## src/rtl/uart_rx_top.sv

```systemverilog
// uart_rx_top: oversampling UART receiver, 8 data bits, optional parity, one stop bit.
module uart_rx_top #(
    parameter int DATA_WIDTH = 8
) (
    input  logic                  clk,
    input  logic                  rst,
    input  logic                  PAR_TYP,
    input  logic                  PAR_EN,
    input  logic [5:0]            Prescale,
    input  logic                  RX_IN,
    output logic [DATA_WIDTH-1:0] P_DATA,
    output logic                  data_valid
);
    typedef enum logic [2:0] {IDLE, START, DATA, PARITY, STOP} state_t;
    localparam int BW = $clog2(DATA_WIDTH);
    state_t state, next;
    logic [5:0] p_lat, edge_cnt;
    logic par_en, par_typ, parity_err;
    logic [BW-1:0] bit_cnt;
    logic [1:0] smp;
    logic [DATA_WIDTH-1:0] shift;
    logic mid, last, bit_val, exp_par, start_det;
    assign mid       = edge_cnt == (p_lat >> 1) + 6'd1;
    assign last      = edge_cnt == p_lat - 6'd1;
    assign bit_val   = (smp[0] & smp[1]) | (smp[0] & RX_IN) | (smp[1] & RX_IN);
    assign exp_par   = par_typ ? ~^shift : ^shift;
    assign start_det = state == IDLE && !RX_IN;
    always_ff @(posedge clk)
        state <= rst ? IDLE : next;
    always_comb begin
        next = state;
        case (state)
            IDLE:    next = RX_IN ? IDLE : START;
            START:   next = (mid && bit_val) ? IDLE : (last ? DATA : START);
            DATA:    next = (last && bit_cnt == BW'(DATA_WIDTH - 1)) ? (par_en ? PARITY : STOP) : DATA;
            PARITY:  next = last ? STOP : PARITY;
            STOP:    next = mid ? IDLE : STOP;
            default: next = IDLE;
        endcase
    end
    // The line may go low again during the tail of the stop period, so STOP exits at its decision point.
    always_ff @(posedge clk) begin
        if (rst) begin
            p_lat      <= '0;
            edge_cnt   <= '0;
            par_en     <= 1'b0;
            par_typ    <= 1'b0;
            parity_err <= 1'b0;
            bit_cnt    <= '0;
            smp        <= '0;
            shift      <= '0;
            P_DATA     <= '0;
            data_valid <= 1'b0;
        end else begin
            edge_cnt <= state == IDLE ? {5'b0, !RX_IN} : (last ? 6'd0 : edge_cnt + 6'd1);
            if (edge_cnt == (p_lat >> 1) - 6'd1) smp[0] <= RX_IN;
            if (edge_cnt == (p_lat >> 1)) smp[1] <= RX_IN;
            if (start_det) begin
                p_lat      <= Prescale;
                par_en     <= PAR_EN;
                par_typ    <= PAR_TYP;
                parity_err <= 1'b0;
                bit_cnt    <= '0;
                data_valid <= 1'b0;
            end
            if (state == DATA && mid) shift[bit_cnt] <= bit_val;
            if (state == DATA && last) bit_cnt <= bit_cnt + 1'b1;
            if (state == PARITY && mid) parity_err <= bit_val != exp_par;
            if (state == STOP && mid && bit_val && !parity_err) begin
                P_DATA     <= shift;
                data_valid <= 1'b1;
            end
        end
    end
endmodule

```

## config.mk

```make
export PLATFORM = asap7
export DESIGN_NAME = uart_rx_top
export DESIGN_NICKNAME = d
export VERILOG_FILES = /design/src/rtl/uart_rx_top.sv
export SDC_FILE = /design/constraint.sdc
export NUM_CORES = 1
export LEC_CHECK = 0
export BUFFER_PORTS_ARGS = -buffer_cell BUFx2_ASAP7_75t_R
export CAP_MARGIN = 10
export CORE_MARGIN = 1
export CORE_UTILIZATION = 51
export CORNER = TC
export CTS_CLUSTER_SIZE = 40
export DETAILED_ROUTE_END_ITERATION = 6
export PLACE_DENSITY = 0.71
export REMOVE_ABC_BUFFERS = 1
export SYNTH_ARGS = -nofsm -noshare
export SYNTH_HDL_FRONTEND = slang
export SYNTH_SLANG_ARGS = --single-unit
```

## constraint.sdc

```tcl
# times in ps, capacitances in fF
create_clock -name clk -period 460 [get_ports clk]
set_clock_uncertainty 5 [all_clocks]
set_input_delay 46 -clock clk [delete_from_list [all_inputs] [get_ports clk]]
set_output_delay 46 -clock clk [all_outputs]
set_load 1 [all_outputs]
```

Word level (Yosys, flattened, before mapping)

Index checks and enable logic that the tools add are counted.

Flip-flop bits (word level): 40
Memories: 0
Latch bits: 0
Memory bits (read-only): 0
Bits in writable memories: 0
Output and inout bits: 9

$mul: 0
Bitwise operators: 5
Reduce and logical (&&, ||, !) cells: 19
Divide/modulo/power cells: 0
$lt $le $gt $ge: 2
Equal/unequal tests: 10
Muxes and demuxes: 19
Add/sub/neg operators: 5
Shifts and indexed selects: 0

Operator list:

| kind                                                        | number |
|---|---|
| == test 6 bit                                               | 3 |
| two-way mux 3 bit                                           | 6 |
| case mux 3 bit (5 select lines)                             | 1 |
| logical AND 1 bit                                           | 10 |
| bitwise mux 8 bit                                           | 1 |
| two-way mux 1 bit                                           | 8 |
| XNOR reduction 8 bit                                        | 1 |
| XOR reduction 8 bit                                         | 1 |
| adder 5 x 1 -> 6 bit (second input constant)                | 1 |
| adder 6 x 1 -> 6 bit (second input constant)                | 1 |
| == test 3 x 2 -> 1 bit (second input constant)              | 2 |
| == test 3 bit (second input constant)                       | 2 |
| == test 6 x 5 -> 1 bit                                      | 1 |
| nonzero test 2 bit                                          | 3 |
| subtractor 5 x 1 -> 6 bit (second input constant)           | 1 |
| subtractor 6 x 1 -> 6 bit (second input constant)           | 1 |
| less-than comparator 3 x 4 -> 1 bit (second input constant) | 1 |
| two-way mux 2 bit                                           | 2 |
| adder 3 x 1 -> 3 bit (second input constant)                | 1 |
| AND 1 bit                                                   | 3 |
| demux 1 bit (select 3 bit)                                  | 1 |
| == test 3 x 1 -> 1 bit (second input constant)              | 1 |
| >= comparator 3 x 1 -> 1 bit (second input constant)        | 1 |
| logical NOT 3 bit                                           | 1 |
| other kinds (4)                                             | 6 |

Logic depth before layout (Yosys ltp)

Gate-level depths: netlist of the first run.

Word-level depth: 6
Mapped depth: 9
Depth with buffers taken out: 6

Worst setup path after synthesis of the first run

No wires, ideal clock.

Path type: register to register
From: reg p_lat[2]
To: reg state[0]
Cell stages (with the launch flop): 9
Clock period less this slack: 340.4 ps
Slack: 119.6 ps
Arrival: 315.7 ps
Buffers on the path: 2
Setup time: 19.8 ps
Cells stage by stage: DFFHQNx1 > BUFx6f > AND4x2 > XNOR2x2 > OR3x1 > AOI211x1 > BUFx3 > AND5x1 > OA31x2

Longest elaborated chain between the ends: 5

RTL lines:

| what                                                              | RTL line | RTL |
|---|---|---|
| start, declared                                                   | 17       | `logic [5:0] p_lat, edge_cnt;` |
| start signal, assigned                                            | 59       | `p_lat <= Prescale;` |
| subtractor 6 x 1 -> 6 bit or adder 5 x 1 -> 6 bit (tied branches) | 24, 23   |  |
| == test 6 bit (on tied branches)                                  | 24, 23   |  |
| two-way mux 2 bit (tied with other cells)                         | 34       | `START: next = (mid && bit_val) ? IDLE : (last ? DATA : START);` |
| two-way mux 2 bit or two-way mux 3 bit (tied branches)            | 34, 35   |  |
| case mux 3 bit (5 select lines) *                                 | 32       | `case (state)` |
| end signal, assigned                                              | 29       | `state <= rst ? IDLE : next;` |
| end, declared                                                     | 16       | `state_t state, next;` |

Mark *: on every way between the ends. The rest lies on a longest branch, timed or not.
A chain may end at the register's enable or synchronous reset.

Worst setup path after layout of the first run

From: reg p_lat[2]
To: reg P_DATA[0]

Longest elaborated chain between the ends: 5

RTL lines:

| what                           | RTL line | RTL |
|---|---|---|
| adder 5 x 1 -> 6 bit           | 23       | `assign mid = edge_cnt == (p_lat >> 1) + 6'd1;` |
| == test 6 bit                  | 23       |  |
| logical AND 1 bit (3 in a row) | 69       | `if (state == STOP && mid && bit_val && !parity_err) begin` |
| end signal, assigned           | 70       | `P_DATA <= shift;` |
| end, declared                  | 11       | `output logic [DATA_WIDTH-1:0] P_DATA,` |

No other way between the ends.

==> results.cfg, run 1 <==
[outcome]
status = finished, final reports clean

[routing]
drc_errors = 0
first_pass_iters = 4
drt_iter0_drc = 88
wl_per_cell_um = 1.73
vias_per_cell = 7.07
ant_nets = 0
vias = 2554
wl_um = 624

[timing]
slew_headroom_pct = 33.5
hold-worst-slack_ps = 9.79
worst_slack_ps = 70.3
clock.fmax_mhz = 2570
finalHoldViolCount = 0
finalSetupTns_ps = 0
layout_min_cycle_time_ps = 390
finalMaxSlewViolations = 0
post-route-period-util_pct = 84.7
setup_viol = 0
rsz0062_at_grt = false
max_slew.worst_pin.slew_ps = 213

[cells_and_area]
final_util_pct = 55.0
layout.cells.non_filler = 361
fin_area_um2 = 38.8
final_common_cell = DFFHQNx1
syn2layout_area_growth_pct = 5.60
layout-drive-gt1-share_pct = 37.8
regArea_um2 = 11.7
final_nets = 309
nFillCells = 394
multi_input_area_um2 = 21.4
n_antenna_cell = 0
layout_common_cells = DFFHQNx1 (40), INVx1 (39), BUFx2 (25)

[synthesis]
yosysSeqAreaShare_pct = 31.8
netlist_instances = 290
syn_area_um2 = 36.7
ys_seq_elements = 40
yosys_warnings = 1
synth-async-reset-ratio_pct = 0
synth_cell_types = 40
syn_avg_cell_area_um2 = 0.127
synth_ff_type = DFFHQNx1

[floorplanning]
die_w_um = 10.5
initial_core_util_pct = 52.1
die_area_um2 = 110
pin_count = 20
coreArea_um2 = 70.5
die_h_um = 10.5
rows = 31

[placement]
numPortBuffers = 19
dp.cells = 352
hpwl_um = 455
place_congestion = 0.538
dp_worst_setup_slack_ps = 77.8
place_area_um2 = 38.1

[worst_hold_path]
min_to = par_typ$_SDFFE_PP0P_
hold_depth = 2
worstHoldStart = PAR_TYP
hp-class = in -> reg

[worst_setup_path]
critPathCaptureType = flop
critPathKind = reg -> reg
crit_family = simple AND/OR/NAND/NOR gates
cp.required_ps = 497
slowest_stage = DFFHQNx1
cp-start-kind = flop
reg2reg_depth = 6
r2r_slack_ps = 70
max_stage_delay_ps = 97
worstReg2RegEnd = P_DATA[0]$_SDFFE_PP0P_
cp_num_cells = 6
timing.critical_path.fanout_max = 17
rr_startpoint = p_lat[2]$_SDFFE_PP0P_
cp.arrival_ps = 427
crit_chain = XOR2x1 -> OR3x1 -> AO221x2 -> OR4x1 -> NAND2x1 -> OA211x2
critPathBufInv = 0

[cts]
cts.sinks = 40
numCtsBuffers = 5
htreeDepth = 2
clock_path_buffers = 2
clockRootBuffer = BUFx2
clk_pin_slew_ps = 44
post_cts_resized = 0
cts_tree = done
clock_latency_ps = 57

[global_routing]
grt_max_degree = 35
grt_pass1_vias = 2343
grt_overflow_total = 0
track_usage_pct = 7.28
grt_pass1_wl_um = 1040

[job]
maxCapViolations = 0

[pwr]
power_mw = 0.255
peakVddDrop_v = 0.00151
power_density_nw_per_um2 = 6580
leakage_nw = 34.3
state kept, by name, summed over array words and instances (netlist names):
| name | flops |
|---|---|
| par_typ | 1 |
| state | 3 |
| edge_cnt | 6 |
| data_valid | 1 |
| shift | 8 |
| smp | 2 |
| par_en | 1 |
| P_DATA | 8 |
| bit_cnt | 3 |
| p_lat | 6 |
| parity_err | 1 |
cells in the mapped netlist, types with 2 or more instances:
cell / n / area (um^2)
OR2x2: 8 / 0.700
NAND2x1: 21 / 1.84
XOR2x2: 5 / 0.802
AND5x1: 6 / 0.700
XNOR2x2: 15 / 2.41
OR3x1: 22 / 1.92
NOR2x1: 5 / 0.437
BUFx6f: 3 / 0.437
AND4x1: 2 / 0.204
OAI21x1: 7 / 0.816
AND3x1: 12 / 1.05
OA31x2: 2 / 0.437
AO21x1: 7 / 0.612
OR4x1: 4 / 0.408
DFFHQNx1: 40 / 11.7
BUFx2: 11 / 0.802
INVx1: 39 / 1.71
AO22x1: 2 / 0.262
OR5x1: 3 / 0.350
OA21x2: 9 / 0.919
NAND3x1: 2 / 0.321
AOI211x1: 3 / 0.525
AOI21x1: 4 / 0.467
OA211x2: 23 / 2.68
AND2x2: 8 / 0.700
BUFx3: 5 / 0.437
AO32x1: 3 / 0.350
AND3x2: 7 / 0.714
layout make-up:
type | count | share of cell area [%]
inverters | 39 | 4.40
well taps | 62 | 4.66
clock buffers | 5 | 0.940
repair buffers | 21 | 3.98
multi-input cells | 191 | 55.2
clock inverters | 3 | 0.714
flip-flops and latches | 40 | 30.1
cell families after synthesis:
| kind of cell | synth area share [%] |
|---|---|
| flops | 31.8 |
| fa+ha+maj | 0.357 |
| simple gates | 26.9 |
| compound gates | 21.4 |
| xor+xnor | 9.69 |
| buf+inv | 9.92 |
power breakdown:
part | total [mW] | internal (mW) | switching, mW
sequential | 0.121 | 0.112 | 0.00973
clock | 0.0532 | 0.0149 | 0.0383
combinational | 0.0806 | 0.0408 | 0.0398
routing by layer:
metal,vias up,wire length [um],GRT usage (%)
M4,29,53,1.54
M2,1369,248,17.1
M3,138,299,14.1
M7,-,0,0
M1,1016,-,-
M6,0,0,0
M5,2,22,2.68
what timing repair did:
action	in CTS	in global routing
endpoints found under the hold margin	2	0
hold buffers	1	0
setup buffers	0	0
worst max path at each step:
stage | start | to
3_3_place_gp | p_lat[2]$_SDFFE_PP0P_ | state[0]$_SDFF_PP0_
3_5_place_dp | p_lat[2]$_SDFFE_PP0P_ | state[0]$_SDFF_PP0_
5_1_grt | p_lat[2]$_SDFFE_PP0P_ | P_DATA[0]$_SDFFE_PP0P_
2_1_floorplan | p_lat[2]$_SDFFE_PP0P_ | state[0]$_SDFF_PP0_
6_report | p_lat[2]$_SDFFE_PP0P_ | P_DATA[0]$_SDFFE_PP0P_
4_1_cts | p_lat[2]$_SDFFE_PP0P_ | P_DATA[0]$_SDFFE_PP0P_
Power figures use the tool's default switching activity.
==> run 2, diff against run 1 <==
--- a/config.mk
+++ b/config.mk
@@ -5,6 +5,7 @@
 export SDC_FILE = /design/constraint.sdc
 export NUM_CORES = 1
 export LEC_CHECK = 0
+export ABC_AREA = 1
 export BUFFER_PORTS_ARGS = -buffer_cell BUFx2_ASAP7_75t_R
 export CAP_MARGIN = 10
 export CORE_MARGIN = 1
==> constraint.sdc (replaced) <==
# times in ps, capacitances in fF
create_clock -name clk -period 400 [get_ports clk]
set_clock_uncertainty 5 [all_clocks]
set_input_delay 40 -clock clk [delete_from_list [all_inputs] [get_ports clk]]
set_output_delay 40 -clock clk [all_outputs]
set_load 1 [all_outputs]
==> run 2 against run 1 <==
  * Power up 10%
  * Largest power group unchanged
  * Sequential power increased by 7%
  * Register-to-register slack got worse by 27 ps
  * Hold slack lost 8.1 ps
  * Sequential share of layout area shrank 3.0 points
  * Non-clock buffer count grew 7
==> results.cfg, run 2 <==
[routing]
drc_errors = 0
wl_um = 619
wl_per_cell_um = 1.53
first_pass_iters = 3
vias = 2437
vias_per_cell = 6.02
ant_nets = 0
drt_iter0_drc = 43

[cts]
cts.sinks = 40
post_cts_resized = 0
clk_pin_slew_ps = 44
cts_setup_buffers = 0
htreeDepth = 2
numCtsBuffers = 5
cts_hold_buf = 7
clockRootBuffer = BUFx2
cts_tree = done
clock_path_buffers = 2
clock_latency_ps = 58

[worst_hold_path]
worstHoldStart = RX_IN
min_to = smp[0]$_SDFFE_PP0P_
hold_depth = 3
hp-class = in -> reg

[worst_setup_path]
timing.critical_path.fanout_max = 9
critPathKind = reg -> reg
rr_startpoint = p_lat[1]$_SDFFE_PP0P_
cp.arrival_ps = 392
slowest_stage = DFFHQNx1
crit_family = simple AND/OR/NAND/NOR gates
critPathCaptureType = flop
max_stage_delay_ps = 97
reg2reg_depth = 11
critPathBufInv = 3
critPathMostFrequentCell = NOR2x2
r2r_slack_ps = 44
crit_chain = INVx2 -> NOR2x1 -> INVx1 -> NOR2x2 -> NOR2x2 -> NOR2x2 -> NAND3x1 -> NOR2x1 -> INVx2 -> OAI21x1 -> AOI21x1
cp-start-kind = flop
cp.required_ps = 435
worstReg2RegEnd = shift[3]$_SDFFE_PP0P_

[pwr]
power_mw = 0.281
power_density_nw_per_um2 = 6530
leakage_nw = 36.2
peakVddDrop_v = 0.00230

[timing]
slew_headroom_pct = 64.6
post-route-period-util_pct = 89.1
setup_viol = 0
finalHoldViolCount = 0
finalMaxSlewViolations = 0
clock.fmax_mhz = 2810
layout_min_cycle_time_ps = 356
hold-worst-slack_ps = 1.67
max_slew.worst_pin.slew_ps = 113
finalSetupTns_ps = 0
rsz0062_at_grt = false

[synthesis]
synth-async-reset-ratio_pct = 0
ys_top_cells_by_count = INVx1 (52), DFFHQNx1 (40), AOI21x1 (36)
yosys_warnings = 1
ys_seq_elements = 40
synth_top_area_cell = DFFHQNx1
syn_area_um2 = 39.4
synth_cell_types = 30
syn_avg_cell_area_um2 = 0.126
synth_most_common_cell = INVx1
netlist_instances = 313
synth_area_leaders = DFFHQNx1 (30%), AOI21x1 (11%), XOR2x2 (7.7%), NOR2x1 (6.9%), OAI21x1 (6.2%)
yosysSeqAreaShare_pct = 29.6
netlist.area_leader.share_pct = 29.6
synth_ff_type = DFFHQNx1

[global_routing]
grt_overflow_total = 0
grt_pass1_wl_um = 1050
grt_max_degree = 19
track_usage_pct = 7.20
grt_pass1_vias = 2466

[placement]
dp.cells = 389
numPortBuffers = 19
place_congestion = 0.556
hpwl_um = 494

[cells_and_area]
layout-drive-gt1-share_pct = 28.7
layout_common_cells = INVx1 (52), DFFHQNx1 (40), AOI21x1 (36)
reg_top3 = P_DATA x8, shift x8
final_util_pct = 57.0
final_nets = 351
layout.cells.non_filler = 405
n_antenna_cell = 0
final_common_cell = INVx1
syn2layout_area_growth_pct = 9.32

[floorplanning]
initial_core_util_pct = 52.2
pin_count = 20
die_w_um = 10.8
die_h_um = 10.8
rows = 32
die_area_um2 = 116
coreArea_um2 = 75.6

[outcome]
status = finished, final reports clean

[job]
maxCapViolations = 0
==> run 2: how the worst max path moves through the flow <==
stage,slack [ps],to,from,depth (start not counted)
after CTS,46,edge_cnt[5]$_SDFF_PP0_,p_lat[1]$_SDFFE_PP0P_,7
after global placement,58,P_DATA[1]$_SDFFE_PP0P_,p_lat[1]$_SDFFE_PP0P_,11
after global routing,31,shift[3]$_SDFFE_PP0P_,p_lat[1]$_SDFFE_PP0P_,11
after detailed placement,53,P_DATA[3]$_SDFFE_PP0P_,p_lat[1]$_SDFFE_PP0P_,11
final,44,shift[3]$_SDFFE_PP0P_,p_lat[1]$_SDFFE_PP0P_,11
after floorplan,75,P_DATA[0]$_SDFFE_PP0P_,p_lat[1]$_SDFFE_PP0P_,11
==> run 2: area by class of cell <==
type,count,area (um^2)
Clock inverter,2,0.190
Sequential cell,40,11.7
Multi-Input combinational cell,210,24.1
Inverter,55,2.45
Clock buffer,6,0.802
Tap cell,64,1.87
Timing Repair Buffer,28,2.06
Fill cell,414,32.5
==> run 2: metal layers <==
metal,wire (um),track usage [%]
M7,0,0
M6,0,0
M5,20,2.19
M4,27,1.82
M3,342,16.5
M2,228,14.1
==> run 2: logic make-up (layout without fill, tap and decap cells) <==
group	Yosys count	count (layout)	synth area share [%]
AND/OR/NAND/NOR	103	103	27.1
AO/OA/AOI/OAI	81	81	23.3
buffers and inverters	63	91	9.36
flip-flops	40	40	29.6
XOR/XNOR	25	25	10.2
adder cells (fa/ha/maj)	1	1	0.370
==> run 2: worst min-delay path, cell delays in order <==
cell,delay [ps]
BUFx2,18
NAND3x1,15
AOI21x1,10
==> run 2: metrics by stage <==
stage | worst slack (ps) | area (um^2)
finish | 43.5 | 43.1
detailed placement | 52.7 | 41.5
floorplan | 75.4 | 38.2
CTS | 45.8 | 43.0
global placement | 57.7 | 41.5
global route | 31.1 | 43.1
==> run 2: power by group <==
| part | total [mW] | switching [mW] | internal (mW) |
|---|---|---|---|
| clock network | 0.0858 | 0.0455 | 0.0404 |
| registers | 0.129 | 0.00622 | 0.122 |
| logic | 0.0669 | 0.0377 | 0.0292 |
